--- src/rtl/johnson_decoder_checker_8_bit.sv ---
// rtl/johnson_decoder_checker_8_bit.sv - Johnson code decoder with sequencing lock and error monitor
module johnson_decoder_checker_8_bit #(
  parameter int WIDTH      = 8,
  parameter int LOCK_COUNT = 3,
  parameter int ERR_CNT_W  = 8
) (
  input  logic                          Clk_In,
  input  logic                          Reset_In,
  input  logic                          Sample_En_In,
  input  logic [WIDTH-1:0]              Code_In,
  input  logic                          Expect_Step_In,
  input  logic                          Clear_Errors_In,
  output logic [$clog2(2*WIDTH)-1:0]    Index_Out,
  output logic                          Valid_Code_Out,
  output logic                          Locked_Out,
  output logic                          Step_Error_Out,
  output logic [ERR_CNT_W-1:0]          Error_Count_Out
);

  localparam int                   IDX_W     = $clog2(2*WIDTH);
  localparam logic [WIDTH-1:0]     ONES      = '1;
  localparam logic [IDX_W-1:0]     LAST_IDX  = IDX_W'(2*WIDTH-1);
  localparam logic [3:0]           LOCK_GOOD = 4'(LOCK_COUNT);
  localparam logic [ERR_CNT_W-1:0] ERR_MAX   = '1;

  typedef enum logic [1:0] {
    HUNT   = 2'd0,
    CHECK  = 2'd1,
    LOCKED = 2'd2
  } state_t;

  state_t                 state_q, state_d;
  logic [3:0]             good_q, good_d;
  logic [IDX_W-1:0]       index_q, index_d;
  logic                   valid_q, valid_d;
  logic                   step_err_q, step_err_d;
  logic [ERR_CNT_W-1:0]   err_cnt_q, err_cnt_d;

  logic                   dec_valid;
  logic [IDX_W-1:0]       dec_index;
  logic [IDX_W-1:0]       exp_index;
  logic                   match;
  logic [3:0]             good_inc;

  // Decode the word: ones filling from the MSB give 0..W, zeros filling from the MSB give W+1..2W-1
  always_comb begin
    dec_valid = 1'b0;
    dec_index = '0;
    for (int k = 0; k <= WIDTH; k++) begin
      if (Code_In == ~(ONES >> k)) begin
        dec_valid = 1'b1;
        dec_index = IDX_W'(k);
      end
    end
    for (int j = 1; j < WIDTH; j++) begin
      if (Code_In == (ONES >> j)) begin
        dec_valid = 1'b1;
        dec_index = IDX_W'(WIDTH + j);
      end
    end
  end

  // Expected index is the held index plus the requested step, wrapping at 2*WIDTH
  always_comb begin
    exp_index = '0;
    if (!(Expect_Step_In && (index_q == LAST_IDX))) begin
      exp_index = index_q + {{(IDX_W-1){1'b0}}, Expect_Step_In};
    end
    match    = dec_valid && (dec_index == exp_index);
    good_inc = good_q + 4'd1;
  end

  // Sequencing FSM and output updates; nothing moves unless a sample is taken
  always_comb begin
    state_d    = state_q;
    good_d     = good_q;
    index_d    = index_q;
    valid_d    = valid_q;
    step_err_d = 1'b0;
    if (Sample_En_In) begin
      valid_d = dec_valid;
      if (dec_valid) begin
        index_d = dec_index;
      end
      case (state_q)
        HUNT: begin
          if (dec_valid) begin
            state_d = CHECK;
            good_d  = 4'd1;
          end
        end
        CHECK: begin
          if (match) begin
            good_d = good_inc;
            if (good_inc >= LOCK_GOOD) begin
              state_d = LOCKED;
            end
          end else if (dec_valid) begin
            good_d = 4'd1;
          end else begin
            state_d = HUNT;
            good_d  = 4'd0;
          end
        end
        LOCKED: begin
          if (!match) begin
            step_err_d = 1'b1;
            if (dec_valid) begin
              state_d = CHECK;
              good_d  = 4'd1;
            end else begin
              state_d = HUNT;
              good_d  = 4'd0;
            end
          end
        end
        default: begin
          state_d = HUNT;
          good_d  = 4'd0;
        end
      endcase
    end
  end

  // Saturating error counter; clear overrides a coincident increment
  always_comb begin
    err_cnt_d = err_cnt_q;
    if (Clear_Errors_In) begin
      err_cnt_d = '0;
    end else if (step_err_d && (err_cnt_q != ERR_MAX)) begin
      err_cnt_d = err_cnt_q + 1'b1;
    end
  end

  // State and output registers with asynchronous reset
  always_ff @(posedge Clk_In or posedge Reset_In) begin
    if (Reset_In) begin
      state_q    <= HUNT;
      good_q     <= 4'd0;
      index_q    <= '0;
      valid_q    <= 1'b0;
      step_err_q <= 1'b0;
      err_cnt_q  <= '0;
    end else begin
      state_q    <= state_d;
      good_q     <= good_d;
      index_q    <= index_d;
      valid_q    <= valid_d;
      step_err_q <= step_err_d;
      err_cnt_q  <= err_cnt_d;
    end
  end

  assign Index_Out       = index_q;
  assign Valid_Code_Out  = valid_q;
  assign Locked_Out      = (state_q == LOCKED);
  assign Step_Error_Out  = step_err_q;
  assign Error_Count_Out = err_cnt_q;

endmodule

--- config.mk ---
export PLATFORM = asap7
export DESIGN_NAME = johnson_decoder_checker_8_bit
export DESIGN_NICKNAME = d
export VERILOG_FILES = /design/src/rtl/johnson_decoder_checker_8_bit.sv
export SDC_FILE = /design/constraint.sdc
export NUM_CORES = 1
export LEC_CHECK = 0
export BUFFER_PORTS_ARGS = -buffer_cell BUFx2_ASAP7_75t_R
export CAP_MARGIN = 20
export CORE_MARGIN = 0.5
export CORE_UTILIZATION = 50
export CORNER = BC
export CTS_BUF_LIST = BUFx4_ASAP7_75t_R BUFx8_ASAP7_75t_R
export CTS_CLUSTER_DIAMETER = 8
export CTS_CLUSTER_SIZE = 14
export DETAILED_ROUTE_END_ITERATION = 12
export PLACE_DENSITY_LB_ADDON = 0.3
export SLEW_MARGIN = 30
export SYNTH_ARGS = -nofsm -noshare
export SYNTH_HDL_FRONTEND = slang
export SYNTH_SLANG_ARGS = --single-unit
--- constraint.sdc ---
# times in ps, capacitances in fF
create_clock -name Clk_In -period 620 [get_ports Clk_In]
set_clock_uncertainty 20 [all_clocks]
set_input_delay 31 -clock Clk_In [delete_from_list [all_inputs] [get_ports Clk_In]]
set_output_delay 31 -clock Clk_In [all_outputs]
set_load 1 [all_outputs]
Word-level counts from Yosys, hierarchy flattened

Cells that the tools add are included.

Bits in registers: 20
Bits of input ports: 13
Output and inout port bits: 15
Logic and storage cells: 92

$add $sub $neg: 3
Magnitude comparators: 1
Equal/unequal tests: 24
Mux-type cells: 49
Reduce and logical (&&, ||, !) cells: 9

Operator list:

| operator            | number |
|---|---|
| $mux 4              | 18 |
| $eq 8x8->1 const B  | 8 |
| $mux 1              | 22 |
| $mux 8              | 2 |
| $pmux 4 s3          | 1 |
| $mux 2              | 5 |
| $add 8x1->8 const B | 1 |
| $eq 8x1->1 const B  | 1 |
| $eq 8x2->1 const B  | 1 |
| $eq 8x3->1 const B  | 1 |
| $eq 8x4->1 const B  | 1 |
| $eq 8x5->1 const B  | 1 |
| $eq 8x6->1 const B  | 1 |
| $eq 8x7->1 const B  | 1 |
| $logic_not 8->1     | 1 |
| $ne 8x8->1 const B  | 1 |
| $ne 3x3->1 const B  | 2 |
| $pmux 2 s3          | 1 |
| $reduce_and 5->1    | 1 |
| $add 4x1->4         | 1 |
| $add 4x1->4 const B | 1 |
| $eq 4x4->1          | 1 |
| $eq 4x4->1 const B  | 1 |
| $ge 4x2->1 const B  | 1 |
| 8 further kinds     | 11 |

Longest topological paths before layout

Gate-level depths: netlist of run 1.

Depth after elaboration: 24
Gate-level depth with buffers: 10
Mapped depth without buffers: 8

Worst setup path after synthesis of run 1

OpenSTA, ideal clock, no wires.

Kind: input to register
Start point: input Code_In[0]
End point: register err_cnt_q[3] (netlist: Error_Count_Out[3])
Setup time: 14.8 ps
Data arrival time: 245.2 ps
Data required time: 585.2 ps
Path slack: 340.1 ps
Stages on the path: 9
Buffers on the path: 1
Path through: BUFx2 -> NOR3x1 -> AND4x1 -> OR4x2 -> XNOR2x1 -> AND4x2 -> AOI211x1 -> NAND2x1 -> AND3x2

Longest elaborated chain between the ends: 23
Elaborated cells between the ends (all ways): 54
Those cells by class: eq/ne (16); mux (34); reduce/logical (4)

Ends and longest elaborated chain:

| element                                       | line   | RTL |
|---|---|---|
| from (decl)                                   | 10     | `input logic [WIDTH-1:0] Code_In,` |
| $eq 8x8->1 or $logic_not 8->1 (tied branches) | 50     | `if (Code_In == ~(ONES >> k)) begin` |
| $mux 1                                        | 50     |  |
| $mux 4 or $mux 1 (tied branches) (7 in a row) | 50     |  |
| $mux 4 or $mux 1 (tied branches)              | 56, 50 |  |
| $mux 4 or $mux 1 (tied branches) (6 in a row) | 56     | `if (Code_In == (ONES >> j)) begin` |
| $eq 4x4->1 or $mux 1 (tied branches)          | 69, 56 |  |
| $logic_and 1x1->1 *                           | 69     | `match = dec_valid && (dec_index == exp_index);` |
| $mux 1 *                                      | 106    | `if (!match) begin` |
| $mux 1 *                                      | 85     | `case (state_q)` |
| $mux 1 *                                      | 80     | `if (Sample_En_In) begin` |
| $logic_and 1x1->1 *                           | 130    | `end else if (step_err_d && (err_cnt_q != ERR_MAX)) begin` |
| $reduce_bool 2->1 (no line) *                 | -      |  |
| to (signal assigned)                          | 150    | `err_cnt_q <= err_cnt_d;` |
| to (decl)                                     | 37     | `logic [ERR_CNT_W-1:0] err_cnt_q, err_cnt_d;` |

Every way passes the cells marked *; elsewhere a longest branch is shown, timed or not.
A chain may end at the register's enable or synchronous reset.

Worst setup path after layout of run 1

Start point: register index_q[0] (netlist: Index_Out[0])
End point: register err_cnt_q[3] (netlist: Error_Count_Out[3])

Longest elaborated chain between the ends: 10
Elaborated cells between the ends (all ways): 11
Those cells by class: add/sub (1); eq/ne (2); mux (4); reduce/logical (4)

Ends and longest elaborated chain:

| element                                                             | line | RTL |
|---|---|---|
| from (decl)                                                         | 34   | `logic [IDX_W-1:0] index_q, index_d;` |
| from (signal assigned)                                              | 147  | `index_q <= index_d;` |
| parallel branches: the longest is 2 deep, another holds $add 4x1->4 | -    |  |
| $mux 4 *                                                            | 66   | `if (!(Expect_Step_In && (index_q == LAST_IDX))) begin` |
| $eq 4x4->1 *                                                        | 69   |  |
| $logic_and 1x1->1 *                                                 | 69   |  |
| $mux 1 *                                                            | 106  |  |
| $mux 1 *                                                            | 85   |  |
| $mux 1 *                                                            | 80   |  |
| $logic_and 1x1->1 *                                                 | 130  |  |
| $reduce_bool 2->1 (no line) *                                       | -    |  |

Every way passes the cells marked *.

==> results.ini, run 1 <==
[synth]
syn-instance-count = 182
yosysSeqAreaShare_pct = 33.4
yosysUniqueCellTypes = 33
syn_area_per_cell_um2 = 0.125
synth_warnings = 1
yosys.area.top_type = DFFASRHQNx1
synth_area_um2 = 22.7
synth_top_area_share_pct = 33.4
yosys-top-cells-area = DFFASRHQNx1, AO21x1, INVx1
synth_seq_cells = 20

[setup_path]
path_delay_family = simple AND/OR/NAND/NOR gates
crit_path_end_kind = register
crit_required_ps = 626
critPathKind = reg2reg
path_buf_inv = 1
r2r_slack_ps = 323
cpMaxStageDelayCell = DFFASRHQNx1
cp_cell_sequence = INVx2, AND3x1, XNOR2x2, XNOR2x2, AND4x2, AOI211x1, NAND2x1, AND3x2
max_stage_delay_ps = 50
cp.arrival_ps = 303
critPathLaunchType = register
cp_common_cell = XNOR2x2
cp_max_fo = 9

[finish]
utilization_pct = 62.2
antenna_cells = 0
final_common_cell = INVx1
fill_cells = 242
drive_above_1_share_pct = 28.4
syn2layout_area_growth_pct = 18.9
final_nets = 243
final_cell_mix = INVx1, BUFx2, DFFASRHQNx1, TIEHIx1, AO21x1

[drt]
drtPass1Iterations = 3
vias = 1771
drc_errors = 0
drtAntennaViolNets = 0
routedWlPerCell_um = 1.41
routed_wl_um = 390
drtIter0Drc = 37
viasPerCell = 6.39

[clock_network]
cts_tree = done
cts_buffers = 3
ctsResizeCount = 0
cts_root_buf = BUFx4
cts_setup_buffers = 0
ctsHoldBuffers = 2
clkLatencyLatePin_ps = 39
cts.path.max_buffers = 2
clock-sinks = 20
cts-htree-levels = 1
clk_pin_slew_ps = 18

[placement]
place_hpwl_um = 304
gp_congestion = 0.480
numPortBuffers = 27

[floorplan]
start_util_pct = 52.4
coreArea_um2 = 43.4
io_pins = 28
fp.dieH_um = 7.74
dieArea_um2 = 59.9
core.rowCount = 24
fp.dieW_um = 7.74

[status]
outcome = finished clean

[timing]
min_period_ps = 297
tightest_slew_ps = 127
finalCritPeriodShare_pct = 47.9
drv_slew = 0
setup_viol = 0
hold_viol = 0
fmax_mhz = 3370
relSlewSlack_pct = 60.5
fin_setup_tns_ps = 0
grt_setup_unrepaired = no
worst_hold_slack_ps = 0.375

[global_route]
grt-ovfl-total = 0
grt_usage_pct = 8.53
grt_max_degree = 21
first_global_vias = 1613
grt_first_pass_wirelength_um = 657

[pwr]
comb_power_share_pct = 35.5
internal_power_uw = 67.7
peakVddDrop_v = 0.00111
clkPwrFrac_pct = 26.8
power-per-cell-area_mw_per_mm2 = 3980
swShare_pct = 37.0
p_seq_share_pct = 37.8
power.leakage_nw = 14.2
switchingPower_uw = 39.8

[min_path]
hp-class = in2async

[run]
max-cap-violations = 0

==> final cells by class <==
cell class / count / area, µm² / share of cell area [%]
Clock buffer: 3 / 0.306 / 1.13
Clock inverter: 1 / 0.0729 / 0.270
Inverter: 32 / 1.43 / 5.29
Multi-Input combinational cell: 124 / 13.2 / 49.0
Sequential cell: 20 / 7.58 / 28.1
Tap cell: 48 / 1.40 / 5.18
Tie cell: 20 / 0.875 / 3.24
Timing Repair Buffer: 29 / 2.11 / 7.83
==> flip-flops by register name, summed over array words and instances (netlist names) <==
| name | cells |
|---|---|
| Step_Error_Out | 1 |
| Valid_Code_Out | 1 |
| good_q | 4 |
| Error_Count_Out | 8 |
| Index_Out | 4 |
| state_q | 2 |
==> synthesized netlist by cell type (all sizes together) <==
| library cell | number |
|---|---|
| BUF | 5 |
| AOI211 | 3 |
| AND5 | 6 |
| XNOR2 | 8 |
| AO211 | 1 |
| OAI21 | 5 |
| AO221 | 2 |
| NOR2 | 13 |
| OA211 | 2 |
| AO21 | 18 |
| AOI21 | 3 |
| AND4 | 12 |
| INV | 32 |
| AND2 | 7 |
| NOR3 | 2 |
| AND3 | 12 |
| OR2 | 2 |
| MAJ | 1 |
| AO31 | 1 |
| AO32 | 2 |
| DFFASRHQN | 20 |
| OA21 | 6 |
| OR3 | 6 |
| OR4 | 4 |
| TIEHI | 1 |
| NAND2 | 8 |
==> worst paths after layout <==
path | cells past startpoint | start | endpoint
max | 8 | Index_Out[0]$_DFFE_PP0P_ | Error_Count_Out[3]$_DFFE_PP0P_
max reg2reg | 8 | Index_Out[0]$_DFFE_PP0P_ | Error_Count_Out[3]$_DFFE_PP0P_
min in group Clk_In | 4 | Clear_Errors_In | Error_Count_Out[0]$_DFFE_PP0P_
min reg2reg | 1 | Index_Out[2]$_DFFE_PP0P_ | Index_Out[2]$_DFFE_PP0P_
max in group asynchronous | 2 | Reset_In | Step_Error_Out$_DFF_PP0_
min | 2 | Reset_In | Index_Out[2]$_DFFE_PP0P_
==> worst register-to-register path: cells and delay by family, from the launching register on <==
family	cells	stage delay [ps]
simple gates	4	106
compound gates	1	46
buf+inv	1	15
flops	1	50
xor+xnor	2	47
==> power by group through the flow <==
stage	combinational (mW)	sequential [mW]	clock, mW
CTS	0.0383	0.0406	0.0291
floorplan	0.0297	0.0412	0
detailed placement	0.0379	0.0416	0
global placement	0.0376	0.0415	0
global route	0.0399	0.0409	0.0304
finish	0.0381	0.0406	0.0288
==> per-stage QoR <==
stage | setup WS, ps | power (mW) | cell area [µm²] | std cells
2_1_floorplan | 340 | 0.0708 | 23.5 | 201
3_3_place_gp | 317 | 0.0791 | 26.5 | 271
3_5_place_dp | 314 | 0.0794 | 26.5 | 271
4_1_cts | 325 | 0.108 | 27.0 | 277
5_1_grt | 317 | 0.111 | 27.0 | 277
6_report | 323 | 0.107 | 27.0 | 277
==> cell families (layout without fill, tap and decap cells) <==
logic type	Yosys count	count (layout)	share of synthesized area, %
DFF	20	20	33.4
adders and majority gates	1	1	0.578
buffers and inverters	37	65	8.22
xor gates and xnor gates	8	8	5.78
and+or+nand+nor	72	72	30.4
AOI/OAI and AO/OA	43	43	21.5
other	1	20	0.193
==> layer usage <==
metal / wire length [µm] / global-route usage [%] / part of all wire, %
M2: 148 / 19.9 / 38
M4: 26 / 0.571 / 6.7
M7: 0 / 0 / 0
M5: 13 / 2.70 / 3.3
M6: 0 / 0 / 0
M3: 202 / 18.0 / 52
Note: power is estimated with default switching activity, not from simulation.
==> inputs of run 2 (changes only) <==
- clock period: 620 -> 270 ps (I/O delays scaled with it)
==> run 2 against run 1 <==
  * Sequential share of layout area fell by 1.4 points
  * First-iteration DRC count grew 65%
  * Worst setup slack worse by 320 ps
  * Core utilization up 3.3 points
  * Flip-flop and latch count is the same
  * Die area unchanged
  * Register-to-register slack got worse by 320 ps
  * Via count increased by 4.1%
  * Largest power group is now combinational cells
  * Power grew 140%
  * Clock power increased by 130%
  * Critical path depth up 1
==> results.ini, run 2 (synthesized netlist as in run 1, its figures left out) <==
[status]
outcome = finished clean

[finish]
syn2layout_area_growth_pct = 25.2
layoutNonFillerInstCount = 294  ; +6.1%
multiInputGateArea_um2 = 13.3  ; +0.44%
fill_cells = 220  ; -9.1%
drive_above_1_share_pct = 34.1  ; +5.8 points
final_cell_mix = BUFx2, INVx1, DFFASRHQNx1, TIEHIx1, AO21x1
final_common_cell = BUFx2
largest_reg_flops = 8  ; unchanged
final_nets = 260  ; +7.0%
final-seq-area_um2 = 7.58  ; unchanged
antenna_cells = 0  ; unchanged
utilization_pct = 65.6  ; +3.3 points

[drt]
drtPass1Iterations = 2  ; -1
vias = 1843  ; +4.1%
viasPerCell = 6.27  ; -2.0%
routedWlPerCell_um = 1.41  ; +0.26%
drtIter0Drc = 61  ; +65%
wl_m4_um = 32  ; +23%
drc_errors = 0  ; unchanged
m3WireLength_um = 214  ; +5.9%
drtAntennaViolNets = 0  ; unchanged
wl_m2_um = 155  ; +4.7%
routed_wl_um = 415  ; +6.4%

[pwr]
peakVddDrop_v = 0.00251  ; +130%
power-per-cell-area_mw_per_mm2 = 8940  ; +120%
p_seq_share_pct = 36.9  ; -0.9 points
clkPwrFrac_pct = 25.9  ; -0.9 points
power_uw = 254  ; +140%
switchingPower_uw = 93.2  ; +130%
internal_power_uw = 161  ; +140%
power.leakage_nw = 15.4  ; +8.8%
comb_power_share_pct = 37.1  ; +1.6 points
swShare_pct = 36.6  ; -0.39 points

[floorplan]
fp.dieW_um = 7.74  ; unchanged
fp.dieH_um = 7.74  ; unchanged
start_util_pct = 52.4  ; unchanged
io_pins = 28  ; unchanged
dieArea_um2 = 59.9  ; unchanged
core.rowCount = 24  ; unchanged
coreArea_um2 = 43.4  ; unchanged

[timing]
fmax_mhz = 3760  ; +11%
min_period_ps = 266  ; -30.6 ps
worst_hold_slack_ps = 7.07  ; +6.69 ps
grt_setup_unrepaired = yes
drv_slew = 0  ; unchanged
setup_viol = 0  ; unchanged
fin_ws_ps = 3.91  ; -319 ps
tightest_slew_ps = 124  ; -2.35 ps
hold_viol = 0  ; unchanged
finalCritPeriodShare_pct = 98.6  ; +51 points
relSlewSlack_pct = 61.2  ; +0.73 points

[setup_path]
critPathLaunchType = register
path_buf_inv = 2  ; +1
path_delay_family = simple AND/OR/NAND/NOR gates
cp_common_cell = XNOR2x2
cp_cell_sequence = INVx2, AND3x1, XNOR2x2, XNOR2x2, AND4x2, AOI211x1, BUFx3, NAND2x2, AND3x2
critPathKind = reg2reg
crit_path_end_kind = register
cp.arrival_ps = 272  ; -30 ps
cpMaxStageDelayCell = DFFASRHQNx1
cp_max_fo = 6  ; -3
crit_required_ps = 276  ; -350 ps
max_stage_delay_ps = 49  ; about the same

[placement]
dp_slack_ps = 2.85  ; -311 ps
place_hpwl_um = 325  ; +6.7%
gp_congestion = 0.517  ; +7.8%
dpl.cell_count = 278  ; +2.6%
numPortBuffers = 27  ; unchanged

[clock_network]
clock-sinks = 20  ; unchanged
clk_pin_slew_ps = 17  ; about the same
cts-htree-levels = 1  ; unchanged
cts_buffers = 3  ; unchanged
cts_root_buf = BUFx4
cts_tree = done
cts.path.max_buffers = 2  ; unchanged
clkLatencyLatePin_ps = 39  ; about the same

[global_route]
grt_usage_pct = 9.21  ; +0.68 points
first_global_vias = 1699  ; +5.3%
grt-ovfl-total = 0  ; unchanged
grt_first_pass_wirelength_um = 708  ; +7.8%
grt_max_degree = 21  ; unchanged

[min_path]
hp-class = in2async

[run]
max-cap-violations = 0  ; unchanged

## run 2: changes by cell type in the layout (fill, tap and decap cells not counted)
cell	before	now
NAND2x1	8	7
INVx1	30	29
BUFx3	0	9
NAND2x2	0	1
BUFx2	29	37
INVx2	2	3
## run 2: layout make-up
cell class,instances,area share [%]
inverter,32,5.07
clock inverter,1,0.256
sequential,20,26.7
multi-input combinational,124,46.7
timing repair buffer,46,12.3
clock buffer,3,1.08
tap,48,4.92
tie,20,3.08
## run 2: metrics by stage
stage               cell area (µm²)  setup TNS (ps)
floorplan                      23.5           -24.1
global placement               27.1               0
detailed placement             27.1               0
CTS                            28.1               0
global route                   28.4           -2.64
finish                         28.4               0
## run 2: power by group through the flow
stage,Clock [mW],Combinational (mW),Sequential [mW]
final,0.0660,0.0944,0.0940
after CTS,0.0674,0.0944,0.0935
after detailed placement,0,0.0918,0.0957
after floorplan,0,0.0681,0.0945
after global placement,0,0.0912,0.0955
after global routing,0.0714,0.0989,0.0945
## run 2: what timing repair did
item / 4_1_cts / 5_1_grt
setup endpoints to repair: 0 / 4
setup buffers: 0 / 2
hold buffers: 9 / 0
endpoints found under the hold margin: 36 / 0
gates resized for setup: 0 / 2
## run 2: worst paths after layout
path	slack [ps]	cells past startpoint	start	endpoint
max in group asynchronous	204	4	Reset_In	good_q[3]$_DFFE_PP0P_
min	7	4	Reset_In	Error_Count_Out[3]$_DFFE_PP0P_
max reg2reg	4	9	Index_Out[0]$_DFFE_PP0P_	Error_Count_Out[3]$_DFFE_PP0P_
max	4	9	Index_Out[0]$_DFFE_PP0P_	Error_Count_Out[3]$_DFFE_PP0P_
min reg2reg	22	1	Index_Out[2]$_DFFE_PP0P_	Index_Out[2]$_DFFE_PP0P_
min in group Clk_In	8	6	Clear_Errors_In	Error_Count_Out[0]$_DFFE_PP0P_
## run 2: worst register-to-register path, delay by kind of cell, from the launching register on
kind / cells / stage delay [ps]
DFF: 1 / 49
xor gates and xnor gates: 2 / 46
AOI/OAI and AO/OA: 1 / 18
and+or+nand+nor: 4 / 86
buffers and inverters: 2 / 34
## run 2: routing by layer
layer  track usage [%]  share of wire (%)  vias up
M7                   0                  0        -
M6                   0                  0        0
M5                3.15                3.1        0
M4               0.857                7.7       19
M3                18.5                 52      113
M2                22.2                 37      970
M1                   -                  -      741
==> inputs of run 3 (changes only) <==
- clock period: 270 -> 230 ps (I/O delays scaled with it)
==> run 3 against run 2 <==
  * The flow now finishes with violations (setup timing)
  * Routed wire length increased by 8.0%
  * Global-route usage increased by 0.85 points
  * Final area increased by 8.5%
  * Largest cell class unchanged
  * Critical path type unchanged
  * Highest routed layer unchanged
  * Clock power increased by 17%
  * Sequential power increased by 16%
  * Via count increased by 7.6%
  * Fmax increased by 2.2%
  * Critical endpoint is now state_q[1]$_DFFE_PP0P_
==> results.ini, run 3 (synthesized netlist as in run 1, its figures left out) <==
[setup_path]
cp_max_fo = 6  ; unchanged
r2r_slack_ps = -30  ; -34 ps
crit_path_start = Index_Out[2]$_DFFE_PP0P_
r2r_cells = 8  ; -1
cp.arrival_ps = 267  ; -6 ps
reg2reg_from = Index_Out[2]$_DFFE_PP0P_
crit_required_ps = 236  ; -40 ps
crit_path_end_kind = register
r2r_end = state_q[1]$_DFFE_PP0P_
critPathLaunchType = register
critPathKind = reg2reg

[timing]
finalCritPeriodShare_pct = 113  ; +15 points
fmax_mhz = 3840  ; +2.2%
fin_ws_ps = -30.5  ; -34.4 ps
grt_setup_unrepaired = yes
worst_hold_slack_ps = 4.64  ; -2.43 ps
tightest_slew_ps = 124  ; +0.231 ps
min_period_ps = 260  ; -5.62 ps
drv_slew = 0  ; unchanged
hold_viol = 0  ; unchanged
setup_viol = 14  ; +14
relSlewSlack_pct = 61.1  ; -0.072 points

[clock_network]
cts_root_buf = BUFx4
cts_buffers = 3  ; unchanged
cts_tree = done
clk_pin_slew_ps = 17  ; about the same
clkLatencyLatePin_ps = 39  ; about the same
cts.path.max_buffers = 2  ; unchanged
clock-sinks = 20  ; unchanged
cts-htree-levels = 1  ; unchanged

[global_route]
grt_usage_pct = 10.1  ; +0.85 points
grt_max_degree = 21  ; unchanged
grt_first_pass_wirelength_um = 748  ; +5.6%
first_global_vias = 1825  ; +7.4%
grt-ovfl-total = 0  ; unchanged

[finish]
final_nets = 282  ; +8.5%
final_cell_mix = BUFx2, INVx1, BUFx3
drive_above_1_share_pct = 39.6  ; +5.4 points
syn2layout_area_growth_pct = 35.8
largest_reg_flops = 8  ; unchanged
antenna_cells = 0  ; unchanged
final_common_cell = BUFx2

[floorplan]
fp.dieH_um = 7.74  ; unchanged
coreArea_um2 = 43.4  ; unchanged
core.rowCount = 24  ; unchanged
fp.dieW_um = 7.74  ; unchanged
dieArea_um2 = 59.9  ; unchanged
io_pins = 28  ; unchanged
start_util_pct = 52.4  ; unchanged

[run]
max-cap-violations = 0  ; unchanged

[status]
outcome = finished, violations left
violations = setup timing

[placement]
gp_congestion = 0.500  ; -3.4%
numPortBuffers = 27  ; unchanged
place_hpwl_um = 342  ; +5.3%

[pwr]
power.leakage_nw = 18.4  ; +19%
power_uw = 316  ; +24%
power-per-cell-area_mw_per_mm2 = 10300  ; +15%
peakVddDrop_v = 0.00278  ; +11%

[min_path]
hp-class = in2async

[drt]
viasPerCell = 6.28  ; +0.11%
routed_wl_um = 448  ; +8.0%
drtAntennaViolNets = 0  ; unchanged
drtPass1Iterations = 4  ; +2
drc_errors = 0  ; unchanged
vias = 1983  ; +7.6%
drtIter0Drc = 44  ; -28%
routedWlPerCell_um = 1.42  ; +0.44%

-- run 3: metrics by stage --
| stage | utilization [%] | instances | setup WS [ps] | TNS [ps] | instance area (µm²) |
|---|---|---|---|---|---|
| after CTS | 70.9 | 315 | -30.2 | -365 | 30.8 |
| after detailed placement | 68.0 | 301 | -29.6 | -349 | 29.5 |
| after global routing | 71.1 | 316 | -37.4 | -459 | 30.9 |
| after global placement | 68.0 | 301 | -27.2 | -335 | 29.5 |
| after floorplan | - | 201 | -49.5 | -396 | 23.6 |
| final | 71.1 | 316 | -30.5 | -374 | 30.9 |
-- run 3: worst max-delay path by stage --
stage | endpoint | cells past startpoint | slack [ps]
final | state_q[1]$_DFFE_PP0P_ | 8 | -30
after global routing | Error_Count_Out[1]$_DFFE_PP0P_ | 9 | -37
after CTS | good_q[1]$_DFFE_PP0P_ | 9 | -30
after detailed placement | good_q[1]$_DFFE_PP0P_ | 10 | -30
after global placement | good_q[1]$_DFFE_PP0P_ | 10 | -27
after floorplan | Error_Count_Out[3]$_DFFE_PP0P_ | 8 | -49
-- run 3: area by class of cell --
class / count / area (µm²)
clock buffers: 3 / 0.306
multi-input cells: 124 / 13.3
well taps: 48 / 1.40
tie cells: 20 / 0.875
flip-flops and latches: 20 / 7.58
fillers: 235 / 12.5
repair buffers: 68 / 5.89
inverters: 32 / 1.43
clock inverters: 1 / 0.0729
-- run 3: per-layer routing --
metal	vias up	wire length, µm	global-route usage (%)
M7	-	0	0
M6	0	0	0
M5	0	16	4.04
M4	20	35	0.928
M3	116	238	22.0
M2	1063	157	21.6
M1	784	-	-
-- run 3: what timing repair did --
action / in CTS / in global routing
endpoints found under the setup margin: 14 / 15
cloned: 0 / 0
resized for setup: 1 / 0
hold buffers: 9 / 0
pin swaps: 5 / 1
hold endpoints to repair: 36 / 0
setup buffers: 1 / 1
-- run 3: critical path, cell delays in order (launching register included) --
cell         delay, ps
DFFASRHQNx1         46
INVx1               12
AND4x1              24
XNOR2x2             25
AO211x2             20
AND4x2              30
AND2x2              22
AND5x1              31
AO221x1             16
-- run 3: where the power goes --
| group | switching (mW) | leakage [nW] | internal (mW) |
|---|---|---|---|
| clock network | 0.0436 | 0.277 | 0.0337 |
| logic | 0.0585 | 16.1 | 0.0710 |
| registers | 0.0108 | 2.09 | 0.0987 |
| total | 0.113 | 18.4 | 0.203 |
